<file path="config.mk">
export PLATFORM = ihp-sg13g2
export DESIGN_NAME = snake_body_ctrl_flat
export DESIGN_NICKNAME = d
export VERILOG_FILES = /design/src/rtl/snake_body_ctrl_if.sv /design/src/rtl/snake_body_ctrl.sv /design/src/flat_wrapper.sv
export SDC_FILE = /design/constraint.sdc
export NUM_CORES = 1
export LEC_CHECK = 0
export BUFFER_PORTS_ARGS = -buffer_cell sg13g2_buf_1
export CAP_MARGIN = 20
export CORE_MARGIN = 20
export CORE_UTILIZATION = 28
export CTS_BUF_LIST = sg13g2_buf_16
export DETAILED_ROUTE_END_ITERATION = 8
export PLACE_DENSITY = 0.57
export SYNTH_ARGS = -nofsm -noshare
export SYNTH_HDL_FRONTEND = slang
export SYNTH_SLANG_ARGS = --single-unit
</file>
<file path="constraint.sdc">
create_clock -name clk -period 2.6 [get_ports clk]
set_clock_uncertainty 0.05 [all_clocks]
set_input_delay 0.39 -clock clk [delete_from_list [all_inputs] [get_ports clk]]
set_output_delay 0.39 -clock clk [all_outputs]
set_load 0.02 [all_outputs]
</file>
<file path="src/rtl/snake_body_ctrl_if.sv">
// snake_body_ctrl_if: strobe and data bus between the snake body sequencer and the body stack.
// The sequencer is the master and the only agent that drives the stack strobes.
interface snake_body_ctrl_if;
    logic        push;
    logic        pop;
    logic        obtener;
    logic [11:0] wx;
    logic [11:0] wy;
    logic [11:0] rx;
    logic [11:0] ry;

    modport master (output push, pop, obtener, wx, wy, input rx, ry);
    modport slave  (input push, pop, obtener, wx, wy, output rx, ry);
endinterface

</file>
<file path="src/rtl/snake_body_ctrl.sv">
// snake_body_ctrl: per-tick sequencer that moves the head, pushes/pops the body stack and ends the game on a hit.
// Define SNAKE_SELF_COLLISION_EN to build the DEPTH-read self-collision scan; otherwise only walls end the game.
module snake_body_ctrl #(
    parameter int DEPTH   = 501,
    parameter int STEP    = 10,
    parameter int X_MAX   = 630,
    parameter int Y_MAX   = 470,
    parameter int START_X = 320,
    parameter int START_Y = 240
) (
    input  logic               clk,
    input  logic               reset,
    input  logic               tick_i,
    input  logic [1:0]         dir_i,
    input  logic               grow_i,
    snake_body_ctrl_if.master  stk,
    output logic [11:0]        head_x_o,
    output logic [11:0]        head_y_o,
    output logic [9:0]         length_o,
    output logic               busy_o,
    output logic               step_done_o,
    output logic               game_over_o
);
    localparam int                 CW      = $clog2(DEPTH);
    localparam logic signed [12:0] STEP_S  = 13'(STEP);
    localparam logic signed [12:0] X_MAX_S = 13'(X_MAX);
    localparam logic signed [12:0] Y_MAX_S = 13'(Y_MAX);
    localparam logic [9:0]         LEN_MAX = 10'(DEPTH - 1);

    typedef enum logic [2:0] {INIT, IDLE, MOVE, SCAN, DRAIN, DONE, OVER} state_t;

    state_t             state_q;
    logic [11:0]        head_x_q, head_y_q;
    logic [11:0]        wx_q, wy_q;
    logic [9:0]         length_q;
    logic [1:0]         cur_dir_q, dir_d;
    logic               push_q, pop_q, step_done_q, game_over_q;
    logic signed [12:0] cand_x_d, cand_y_d;
    logic               wall_hit_d;
`ifdef SNAKE_SELF_COLLISION_EN
    logic               obt_q, hit_q, smp_vld_q;
    logic [CW-1:0]      cnt_q, smp_idx_q;
`endif

    // Directions 0/2 and 1/3 are opposites, so a reversal differs from cur_dir only in bit 1.
    always_comb begin
        dir_d = cur_dir_q;
        if (dir_i != (cur_dir_q ^ 2'd2))
            dir_d = dir_i;
        cand_x_d = $signed({1'b0, head_x_q});
        cand_y_d = $signed({1'b0, head_y_q});
        case (dir_d)
            2'd0:    cand_y_d = cand_y_d - STEP_S;
            2'd1:    cand_x_d = cand_x_d + STEP_S;
            2'd2:    cand_y_d = cand_y_d + STEP_S;
            default: cand_x_d = cand_x_d - STEP_S;
        endcase
        wall_hit_d = (cand_x_d < 0) || (cand_x_d > X_MAX_S) ||
                     (cand_y_d < 0) || (cand_y_d > Y_MAX_S);
    end

    always_ff @(posedge clk) begin
        if (reset) begin
            state_q     <= INIT;
            head_x_q    <= 12'(START_X);
            head_y_q    <= 12'(START_Y);
            wx_q        <= 12'(START_X);
            wy_q        <= 12'(START_Y);
            length_q    <= '0;
            cur_dir_q   <= 2'd1;
            push_q      <= 1'b0;
            pop_q       <= 1'b0;
            step_done_q <= 1'b0;
            game_over_q <= 1'b0;
`ifdef SNAKE_SELF_COLLISION_EN
            obt_q       <= 1'b0;
            hit_q       <= 1'b0;
            smp_vld_q   <= 1'b0;
            cnt_q       <= '0;
            smp_idx_q   <= '0;
`endif
        end else begin
            push_q      <= 1'b0;
            pop_q       <= 1'b0;
            step_done_q <= 1'b0;
`ifdef SNAKE_SELF_COLLISION_EN
            // Read data trails its strobe by one cycle; only the body behind the head is compared.
            smp_vld_q <= obt_q;
            smp_idx_q <= cnt_q;
            if (smp_vld_q && (10'(smp_idx_q) < length_q - 10'd1) &&
                stk.rx == head_x_q && stk.ry == head_y_q)
                hit_q <= 1'b1;
`endif
            case (state_q)
                INIT: begin
                    length_q <= 10'd1;
                    state_q  <= IDLE;
                end
                IDLE: begin
                    if (tick_i) begin
                        cur_dir_q <= dir_d;
                        if (wall_hit_d) begin
                            game_over_q <= 1'b1;
                            state_q     <= OVER;
                        end else begin
                            head_x_q <= cand_x_d[11:0];
                            head_y_q <= cand_y_d[11:0];
                            wx_q     <= cand_x_d[11:0];
                            wy_q     <= cand_y_d[11:0];
                            if (grow_i && length_q != LEN_MAX) begin
                                push_q   <= 1'b1;
                                length_q <= length_q + 10'd1;
                            end else begin
                                pop_q <= 1'b1;
                            end
`ifdef SNAKE_SELF_COLLISION_EN
                            hit_q <= 1'b0;
`endif
                            state_q <= MOVE;
                        end
                    end
                end
                MOVE: begin
`ifdef SNAKE_SELF_COLLISION_EN
                    obt_q   <= 1'b1;
                    cnt_q   <= '0;
                    state_q <= SCAN;
`else
                    step_done_q <= 1'b1;
                    state_q     <= DONE;
`endif
                end
`ifdef SNAKE_SELF_COLLISION_EN
                SCAN: begin
                    if (cnt_q == CW'(DEPTH - 1)) begin
                        obt_q   <= 1'b0;
                        state_q <= DRAIN;
                    end else begin
                        cnt_q <= cnt_q + 1'b1;
                    end
                end
                DRAIN: begin
                    step_done_q <= 1'b1;
                    state_q     <= DONE;
                end
                DONE: begin
                    if (hit_q) begin
                        game_over_q <= 1'b1;
                        state_q     <= OVER;
                    end else begin
                        state_q <= IDLE;
                    end
                end
`else
                DONE: state_q <= IDLE;
`endif
                OVER:    game_over_q <= 1'b1;
                default: state_q <= INIT;
            endcase
        end
    end

    // The INIT push is gated by reset so every strobe stays low while reset is held.
    assign stk.push    = push_q | (state_q == INIT && !reset);
    assign stk.pop     = pop_q;
`ifdef SNAKE_SELF_COLLISION_EN
    assign stk.obtener = obt_q;
`else
    assign stk.obtener = 1'b0;
`endif
    assign stk.wx      = wx_q;
    assign stk.wy      = wy_q;

    assign head_x_o    = head_x_q;
    assign head_y_o    = head_y_q;
    assign length_o    = length_q;
    assign busy_o      = (state_q != IDLE) && (state_q != OVER);
    assign step_done_o = step_done_q;
    assign game_over_o = game_over_q;
endmodule

</file>
<file path="src/flat_wrapper.sv">
// flat-port wrapper written by rule: the top's interface ports become plain ports
module snake_body_ctrl_flat 
#(
    parameter int DEPTH   = 501,
    parameter int STEP    = 10,
    parameter int X_MAX   = 630,
    parameter int Y_MAX   = 470,
    parameter int START_X = 320,
    parameter int START_Y = 240
)
  (clk, reset, tick_i, dir_i, grow_i, head_x_o, head_y_o, length_o, busy_o, step_done_o, game_over_o, stk_push, stk_pop, stk_obtener, stk_wx, stk_wy, stk_rx, stk_ry);
  snake_body_ctrl_if stk_i ();
  input  logic clk;
  input  logic reset;
  input  logic tick_i;
  input  logic [1:0] dir_i;
  input  logic grow_i;
  output logic [11:0] head_x_o;
  output logic [11:0] head_y_o;
  output logic [9:0] length_o;
  output logic busy_o;
  output logic step_done_o;
  output logic game_over_o;
  output wire logic [$bits(stk_i.push)-1:0] stk_push;
  output wire logic [$bits(stk_i.pop)-1:0] stk_pop;
  output wire logic [$bits(stk_i.obtener)-1:0] stk_obtener;
  output wire logic [$bits(stk_i.wx)-1:0] stk_wx;
  output wire logic [$bits(stk_i.wy)-1:0] stk_wy;
  input wire logic [$bits(stk_i.rx)-1:0] stk_rx;
  input wire logic [$bits(stk_i.ry)-1:0] stk_ry;
  assign stk_push = stk_i.push;
  assign stk_pop = stk_i.pop;
  assign stk_obtener = stk_i.obtener;
  assign stk_wx = stk_i.wx;
  assign stk_wy = stk_i.wy;
  assign stk_i.rx = stk_rx;
  assign stk_i.ry = stk_ry;
  snake_body_ctrl #(.DEPTH(DEPTH), .STEP(STEP), .X_MAX(X_MAX), .Y_MAX(Y_MAX), .START_X(START_X), .START_Y(START_Y)) u_core (.clk(clk), .reset(reset), .tick_i(tick_i), .dir_i(dir_i), .grow_i(grow_i), .stk(stk_i), .head_x_o(head_x_o), .head_y_o(head_y_o), .length_o(length_o), .busy_o(busy_o), .step_done_o(step_done_o), .game_over_o(game_over_o));
endmodule
</file>
==> impl_metrics.yaml, run 1 <==
floorplanning:
  core_region_area_um2: 22290
  floorplan.rows: 39
  top_level_ports: 94
  start_util_pct: 28.82
  die_height_um: 191.5
  number_of_well_taps: 0
  dieArea_um2: 36660
  chipWidth_um: 191.5
placed_design:
  gp_routability_congestion: 0.5130
  detailed_place.area_um2: 7040
  post-dp-hpwl_mm: 11.61
  portBuffers: 64
grt:
  grt_antenna_before_repair: 0
  grt_max_degree: 9
  globalRoute.totalOverflow: 0
  number_of_global_route_vias_before_repair: 3563
  grt_util_all_layers_pct: 5.249
  global_route_wire_length_before_repair_mm: 22.48
detailed_routing:
  vias: 3535
  route.detailed.vias_per_inst: 5.902
  detail_route.drc_violations: 0
  first_iter_violations: 172
  detail_route.first_pass.iterations: 4
  postRouteWirelength_mm: 14.45
  final_antenna_net_count: 0
  avgRoutedWirePerCell_um: 24.12
yosys:
  synth.lib_cells_used.distinct: 34
  ys.warnings.count: 1
  ys_seq_area_share_pct: 31.26
  synthesized_instance_count: 491
  synth.cell_area_um2: 6425
  postSynthAreaPerCell_um2: 13.09
  ys_seq_elements: 41
clock_network:
  ctsHoldBuffers: 0
  clock_tree.htree_level_count: 3
  cts.path.max_buffers: 2
  tritoncts.num_buffers: 9
  clk_transition_reported_paths_ps: 20
  cts.sink_count: 41
  cts_root_buffer: "sg13g2_buf_16"
  cts_resized: 0
  tritoncts_clock_tree: "done"
  postCtsSetupBuffers: 0
  clock_latency_of_the_later_clocked_register_in_the_worst_skew_pair_ps: 160
layout:
  fin_nets: 624
  fillCellCount: 1525
  antenna_cells: 0
  post-route-cell-area_um2: 7488
  multi_input_comb_area_um2: 3672
  area.sequential_um2: 2009
  synthToLayoutAreaGrowth_pct: 16.55
  final_util_pct: 33.59
  final_layout_size_suffix_gt1_share_pct: 2.671
critical_path:
  critPathTopFamily: "simple AND/OR/NAND/NOR gates"
  setup.worst_path.class: "primary input to flop"
  critical-path-max-stage-delay_ps: 290
  worstPathArrival_ps: 2420
  launching_element_type_of_the_critical_path: "primary input"
  path_cells: "buf_1, xor2_1, mux2_1, xnor2_1, mux2_1, o21ai_1, and4_1, nand4_1, buf_1, buf_1, nor3_1, xnor2_1, nor2_1"
  crit_path_frequent_cell: "sg13g2_buf_1"
  timing.critical_path.slowest_stage_cell: "sg13g2_mux2_1"
  worstPathRequired_ps: 2590
  critical_path.max_fanout: 8
  setup.worst_path.end_class: "flop"
  crit_path_buffers_inverters: 3
sta:
  final-hold-violation-count: 0
  grt_setup_unrepaired: "false"
  finalSetupViolations: 0
  min_period_over_period_pct: 93.58
  setup-tns-final_ps: 0
  fin_crit_period_ps: 2433
  pins_over_their_fanout_limit: 0
  slew_headroom_pct: 85.90
  fmax_achieved_mhz: 411.0
  worst_slew_pin_slew_ps: 353.6
  final-max-slew-violation-count: 0
power:
  total_leakage_power_nw: 944.9
  cellPowerDensity_nw_per_um2: 236.6
  vdd.ir_drop.worst_v: 0.003228
job:
  maxCapViolCount: 0
hold_path:
  hold_path_class: "flop to flop"
run_status:
  outcome: "completed"
-- where the power goes --
group          internal, W  total, W  switching [W]
Clock             0.000511  0.000745       0.000233
Sequential        0.000854  0.000864     0.00000973
Combinational    0.0000576  0.000163       0.000105
Total              0.00142   0.00177       0.000348
-- logic make-up (layout without fill, tap and decap cells) --
kind of cell / after synthesis / in the layout / share of synthesized area, %
AND/OR/NAND/NOR: 229 / 229 / 33.18
other: 2 / 46 / 0.2259
multiplexers: 14 / 14 / 3.982
buffers and inverters: 95 / 159 / 11.35
XOR/XNOR: 26 / 26 / 5.874
AO/OA/AOI/OAI: 84 / 84 / 14.12
flip-flops: 41 / 41 / 31.26
-- state kept, by name, indices dropped and copies added, names as in the netlist --
| signal | count |
|---|---|
| u_core.state_q | 3 |
| u_core.head_x_o | 11 |
| u_core.game_over_o | 1 |
| u_core.cur_dir_q | 2 |
| u_core.length_o | 10 |
| u_core.step_done_o | 1 |
| u_core.head_y_o | 11 |
| u_core.push_q | 1 |
| u_core.stk.pop | 1 |
-- worst min-delay path: cells and delay by family, from the launching register on --
family	cells	cell delay, ps
AOI/OAI and AO/OA	2	100
DFF	1	170
-- final timing paths --
check                                    startpoint            endpoint  slack [ps]  cells after the start
worst max-delay path                       dir_i[0]  u_core.head_y_o[3]         170                     13
worst min-delay path             u_core.game_over_o  u_core.game_over_o         260                      2
worst max register to register  u_core.cur_dir_q[0]  u_core.head_y_o[3]         210                     12
worst min register to register   u_core.game_over_o  u_core.game_over_o         260                      2
-- metrics by stage --
step	power (W)	hold slack, ps	instances	worst slack (ps)
floorplan	0.0009902	249.2	535	422.8
global placement	0.001028	259.0	582	9.437
detailed placement	0.001031	261.8	583	-32.72
CTS	0.001789	269.0	599	147.3
global route	0.001834	275.8	599	16.89
finish	0.001771	262.1	599	167.0
-- synthesized netlist by cell type (all sizes together) --
master	count	area share, %
nor4	11	1.9
a221oi	14	3.2
xnor2	21	4.7
buf	78	9.9
and3	13	2.6
dfrbpq	41	31
tiehi	1	0.11
a21o	12	2.4
nor2b	7	0.99
or2	11	1.6
inv	17	1.4
a22oi	8	1.4
tielo	1	0.11
a21oi	25	3.7
nand3	24	3.4
o21ai	25	3.5
xor2	5	1.1
nand2b	6	0.85
and2	17	2.4
mux2	14	4.0
nor3	22	3.2
nor2	47	5.3
nand4	11	1.9
nand2	36	4.1
and4	10	2.3
nand3b	6	1.2
or3	5	0.99
or4	3	0.68
-- layout by cell type, fill, tap and decap left out --
master	synthesis	final
sg13g2_mux2_1	13	13
sg13g2_buf_2	8	1
sg13g2_or3_1	5	5
sg13g2_nor3_1	21	21
sg13g2_nor3_2	1	1
sg13g2_nand4_1	11	11
sg13g2_nand2b_1	6	6
sg13g2_nor2b_1	7	7
sg13g2_nand3_1	24	24
sg13g2_a21oi_2	2	2
sg13g2_nor4_1	11	11
sg13g2_nand2_1	36	36
sg13g2_inv_2	0	1
sg13g2_a221oi_1	14	14
sg13g2_tielo	1	5
sg13g2_xor2_1	5	5
sg13g2_nand3b_1	6	6
sg13g2_a21o_1	12	12
sg13g2_nor2_1	47	47
sg13g2_or4_1	3	3
sg13g2_buf_8	3	1
sg13g2_and3_1	13	13
sg13g2_inv_1	17	23
sg13g2_o21ai_1	25	25
sg13g2_dfrbpq_1	41	41
sg13g2_tiehi	1	41
sg13g2_and2_1	17	17
sg13g2_buf_1	66	124
sg13g2_buf_16	0	9
sg13g2_a22oi_1	8	8
sg13g2_mux2_2	1	1
sg13g2_or2_1	11	11
sg13g2_and4_1	10	10
sg13g2_xnor2_1	21	21
sg13g2_a21oi_1	23	23
-- layer usage --
layer   vias up  wire (um)  global-route usage, %
Metal5        -          0                      0
Metal4        0        404                0.04917
Metal3       82       6333                  8.327
Metal2     1581       7711                  13.18
Metal1     1872          -                      -
-- cell type report --
class,count,share of cell area [%]
repair buffers,126,12.45
inverters,17,1.260
flip-flops and latches,41,26.82
tie cells,46,4.458
multi-input cells,353,49.04
clock buffers,9,5.452
clock inverters,7,0.5088
Note: power is estimated with default switching activity, not from simulation.
==> run 2, diff against run 1 <==
Settings changed: GPL_TIMING_DRIVEN set to 0.
Clock period 2.6 ns to 2.45 ns, I/O delays scaled along.
==> run 2 against run 1 <==
Net effect: count of clock-buffer cells in the layout did not move; routed wire length rose by 13%; final area rose by 10%; sequential power rose by 5.4%; total power rose by 9.3%; final cell count rose by 11%; non-clock buffer count rose by 64; via count rose by 9.3%; clock power rose by 7.5%; sequential share of layout area fell by 2.5 points; hold slack improved by 6.4 ps.
==> impl_metrics.yaml, run 2 (synthesis gave the netlist of run 1 again) <==
critical_path:
  critical-path-max-stage-delay_ps: 200
  setup.reg_to_reg.worst_slack_ps: 100
  timing.critical_path.slowest_stage_cell: "sg13g2_nor4_1"
  cp-startpoint: "dir_i[0]"
  setup.worst_path.end: "u_core.head_y_o[4]"
  worstPathRequired_ps: 2450
  worst_r2r_path_depth: 17
  critical_path.max_fanout: 8
  setup.worst_path.class: "primary input to flop"
  setup.worst_path.end_class: "flop"
  path_cells: "buf_1, inv_1, buf_4, buf_1, buf_4, buf_2, buf_8, buf_2, buf_8, nor3_1, o21ai_1, o21ai_1, and4_1, nand4_1, buf_2, buf_1, nor4_1, xnor2_1, nand2_1"
  worstPathArrival_ps: 2360
  r2r-start: "u_core.cur_dir_q[0]"
  launching_element_type_of_the_critical_path: "primary input"
  crit-reg2reg-capture: "u_core.length_o[1]"
clock_network:
  tritoncts_clock_tree: "done"
  clk_transition_reported_paths_ps: 20
  ctsHoldBuffers: 0
  clock_tree.htree_level_count: 3
  clock_latency_of_the_later_clocked_register_in_the_worst_skew_pair_ps: 170
  cts.sink_count: 41
  cts.path.max_buffers: 2
  cts_root_buffer: "sg13g2_buf_16"
  tritoncts.num_buffers: 9
layout:
  final_util_pct: 37.12
  final_cell_mix: "sg13g2_buf_1 (158), sg13g2_nor2_1 (47), sg13g2_dfrbpq_1 (41), sg13g2_tiehi (41), sg13g2_nand2_1 (36)"
  fin_nets: 688
  final_layout_size_suffix_gt1_share_pct: 8.597
  synthToLayoutAreaGrowth_pct: 28.78
  layout_commonest_cell: "sg13g2_buf_1"
  antenna_cells: 0
detailed_routing:
  detail_route.first_pass.iterations: 4
  vias: 3865
  first_iter_violations: 185
  final_antenna_net_count: 0
  postRouteWirelength_mm: 16.36
  metal3_length_mm: 7.409
  avgRoutedWirePerCell_um: 24.68
  routed-wl-metal4_um: 572
  wl_metal2_mm: 8.381
  route.detailed.vias_per_inst: 5.830
  detail_route.drc_violations: 0
sta:
  finalSetupViolations: 0
  fmax_achieved_mhz: 423.0
  worst_slew_pin_slew_ps: 247.4
  slew_headroom_pct: 90.13
  min_period_over_period_pct: 96.50
  pins_over_their_fanout_limit: 0
  final-max-slew-violation-count: 0
  fin_crit_period_ps: 2364
  whs_ps: 268.5
  final-hold-violation-count: 0
floorplanning:
  chipWidth_um: 191.5
  top_level_ports: 94
  number_of_well_taps: 0
  core_region_area_um2: 22290
  floorplan.rows: 39
  dieArea_um2: 36660
  start_util_pct: 28.82
  die_height_um: 191.5
run_status:
  outcome: "completed"
grt:
  grt_util_all_layers_pct: 5.942
  grt_max_degree: 9
  globalRoute.totalOverflow: 0
  global_route_wire_length_before_repair_mm: 25.01
  grt_antenna_before_repair: 0
  number_of_global_route_vias_before_repair: 3788
hold_path:
  hold_path_class: "flop to flop"
power:
  total_leakage_power_nw: 905.6
  totalPowerFinal_w: 0.001936
  vdd.ir_drop.worst_v: 0.01719
  cellPowerDensity_nw_per_um2: 234.0
placed_design:
  post-dp-hpwl_mm: 12.57
  portBuffers: 63
  gp_routability_congestion: 0.5119
job:
  maxCapViolCount: 0
==> run 2: cell types whose count changed in the layout (fill, tap and decap cells not counted), sizes merged <==
cell  previous run  this run
buf            135       199
==> run 2: worst min path at each step <==
stage | cells after the start | from | to
finish | 2 | u_core.game_over_o | u_core.game_over_o
detailed placement | 2 | u_core.game_over_o | u_core.game_over_o
floorplan | 2 | u_core.state_q[1] | u_core.step_done_o
global placement | 2 | u_core.game_over_o | u_core.game_over_o
CTS | 2 | u_core.game_over_o | u_core.game_over_o
global route | 2 | u_core.game_over_o | u_core.game_over_o
==> run 2: area by class of cell <==
class,instances,area [um2]
Clock inverter,7,38.10
Clock buffer,9,408.2
Inverter,17,92.53
Sequential cell,41,2009
Buffer,77,655.0
Timing Repair Buffer,113,967.1
Fill cell,1493,14020
Tie cell,46,333.8
Multi-Input combinational cell,353,3770
==> run 2: metal layers <==
layer   track usage [%]  vias up  share of wire, %
Metal5                0        -                 0
Metal4                0        0               3.5
Metal3            9.435       91                45
Metal2            14.96     1771                51
Metal1                -     2003                 -
==> run 2: power breakdown <==
part	internal, W	total, W	switching (W)
clock network	0.000542	0.000801	0.000258
registers	0.000906	0.000911	0.00000546
logic	0.0000884	0.000223	0.000135
total	0.00154	0.00194	0.000398
==> run 2: worst max-delay path, delay by kind of cell <==
kind	cells	cell delay (ps)
compound gates	2	130
xor+xnor	1	130
simple gates	5	640
buf+inv	11	1070
==> run 2: stage by stage <==
step           setup WS (ps)  TNS, ps  area, um2  instances
2_1_floorplan          295.3        0       6744        535
3_3_place_gp          -157.8    -2772       7201        598
3_5_place_dp          -743.8   -19170       7441        631
4_1_cts               0.3719        0       8020        654
5_1_grt               -13.76   -29.05       8274        663
6_report               85.72        0       8274        663
==> run 2: timing repair <==
| action | 4_1_cts | 5_1_grt |
|---|---|---|
| pin swaps | 6 | 20 |
| setup buffers | 7 | 11 |
| endpoints found under the setup margin | 34 | 30 |
| gates resized for setup | 19 | 30 |
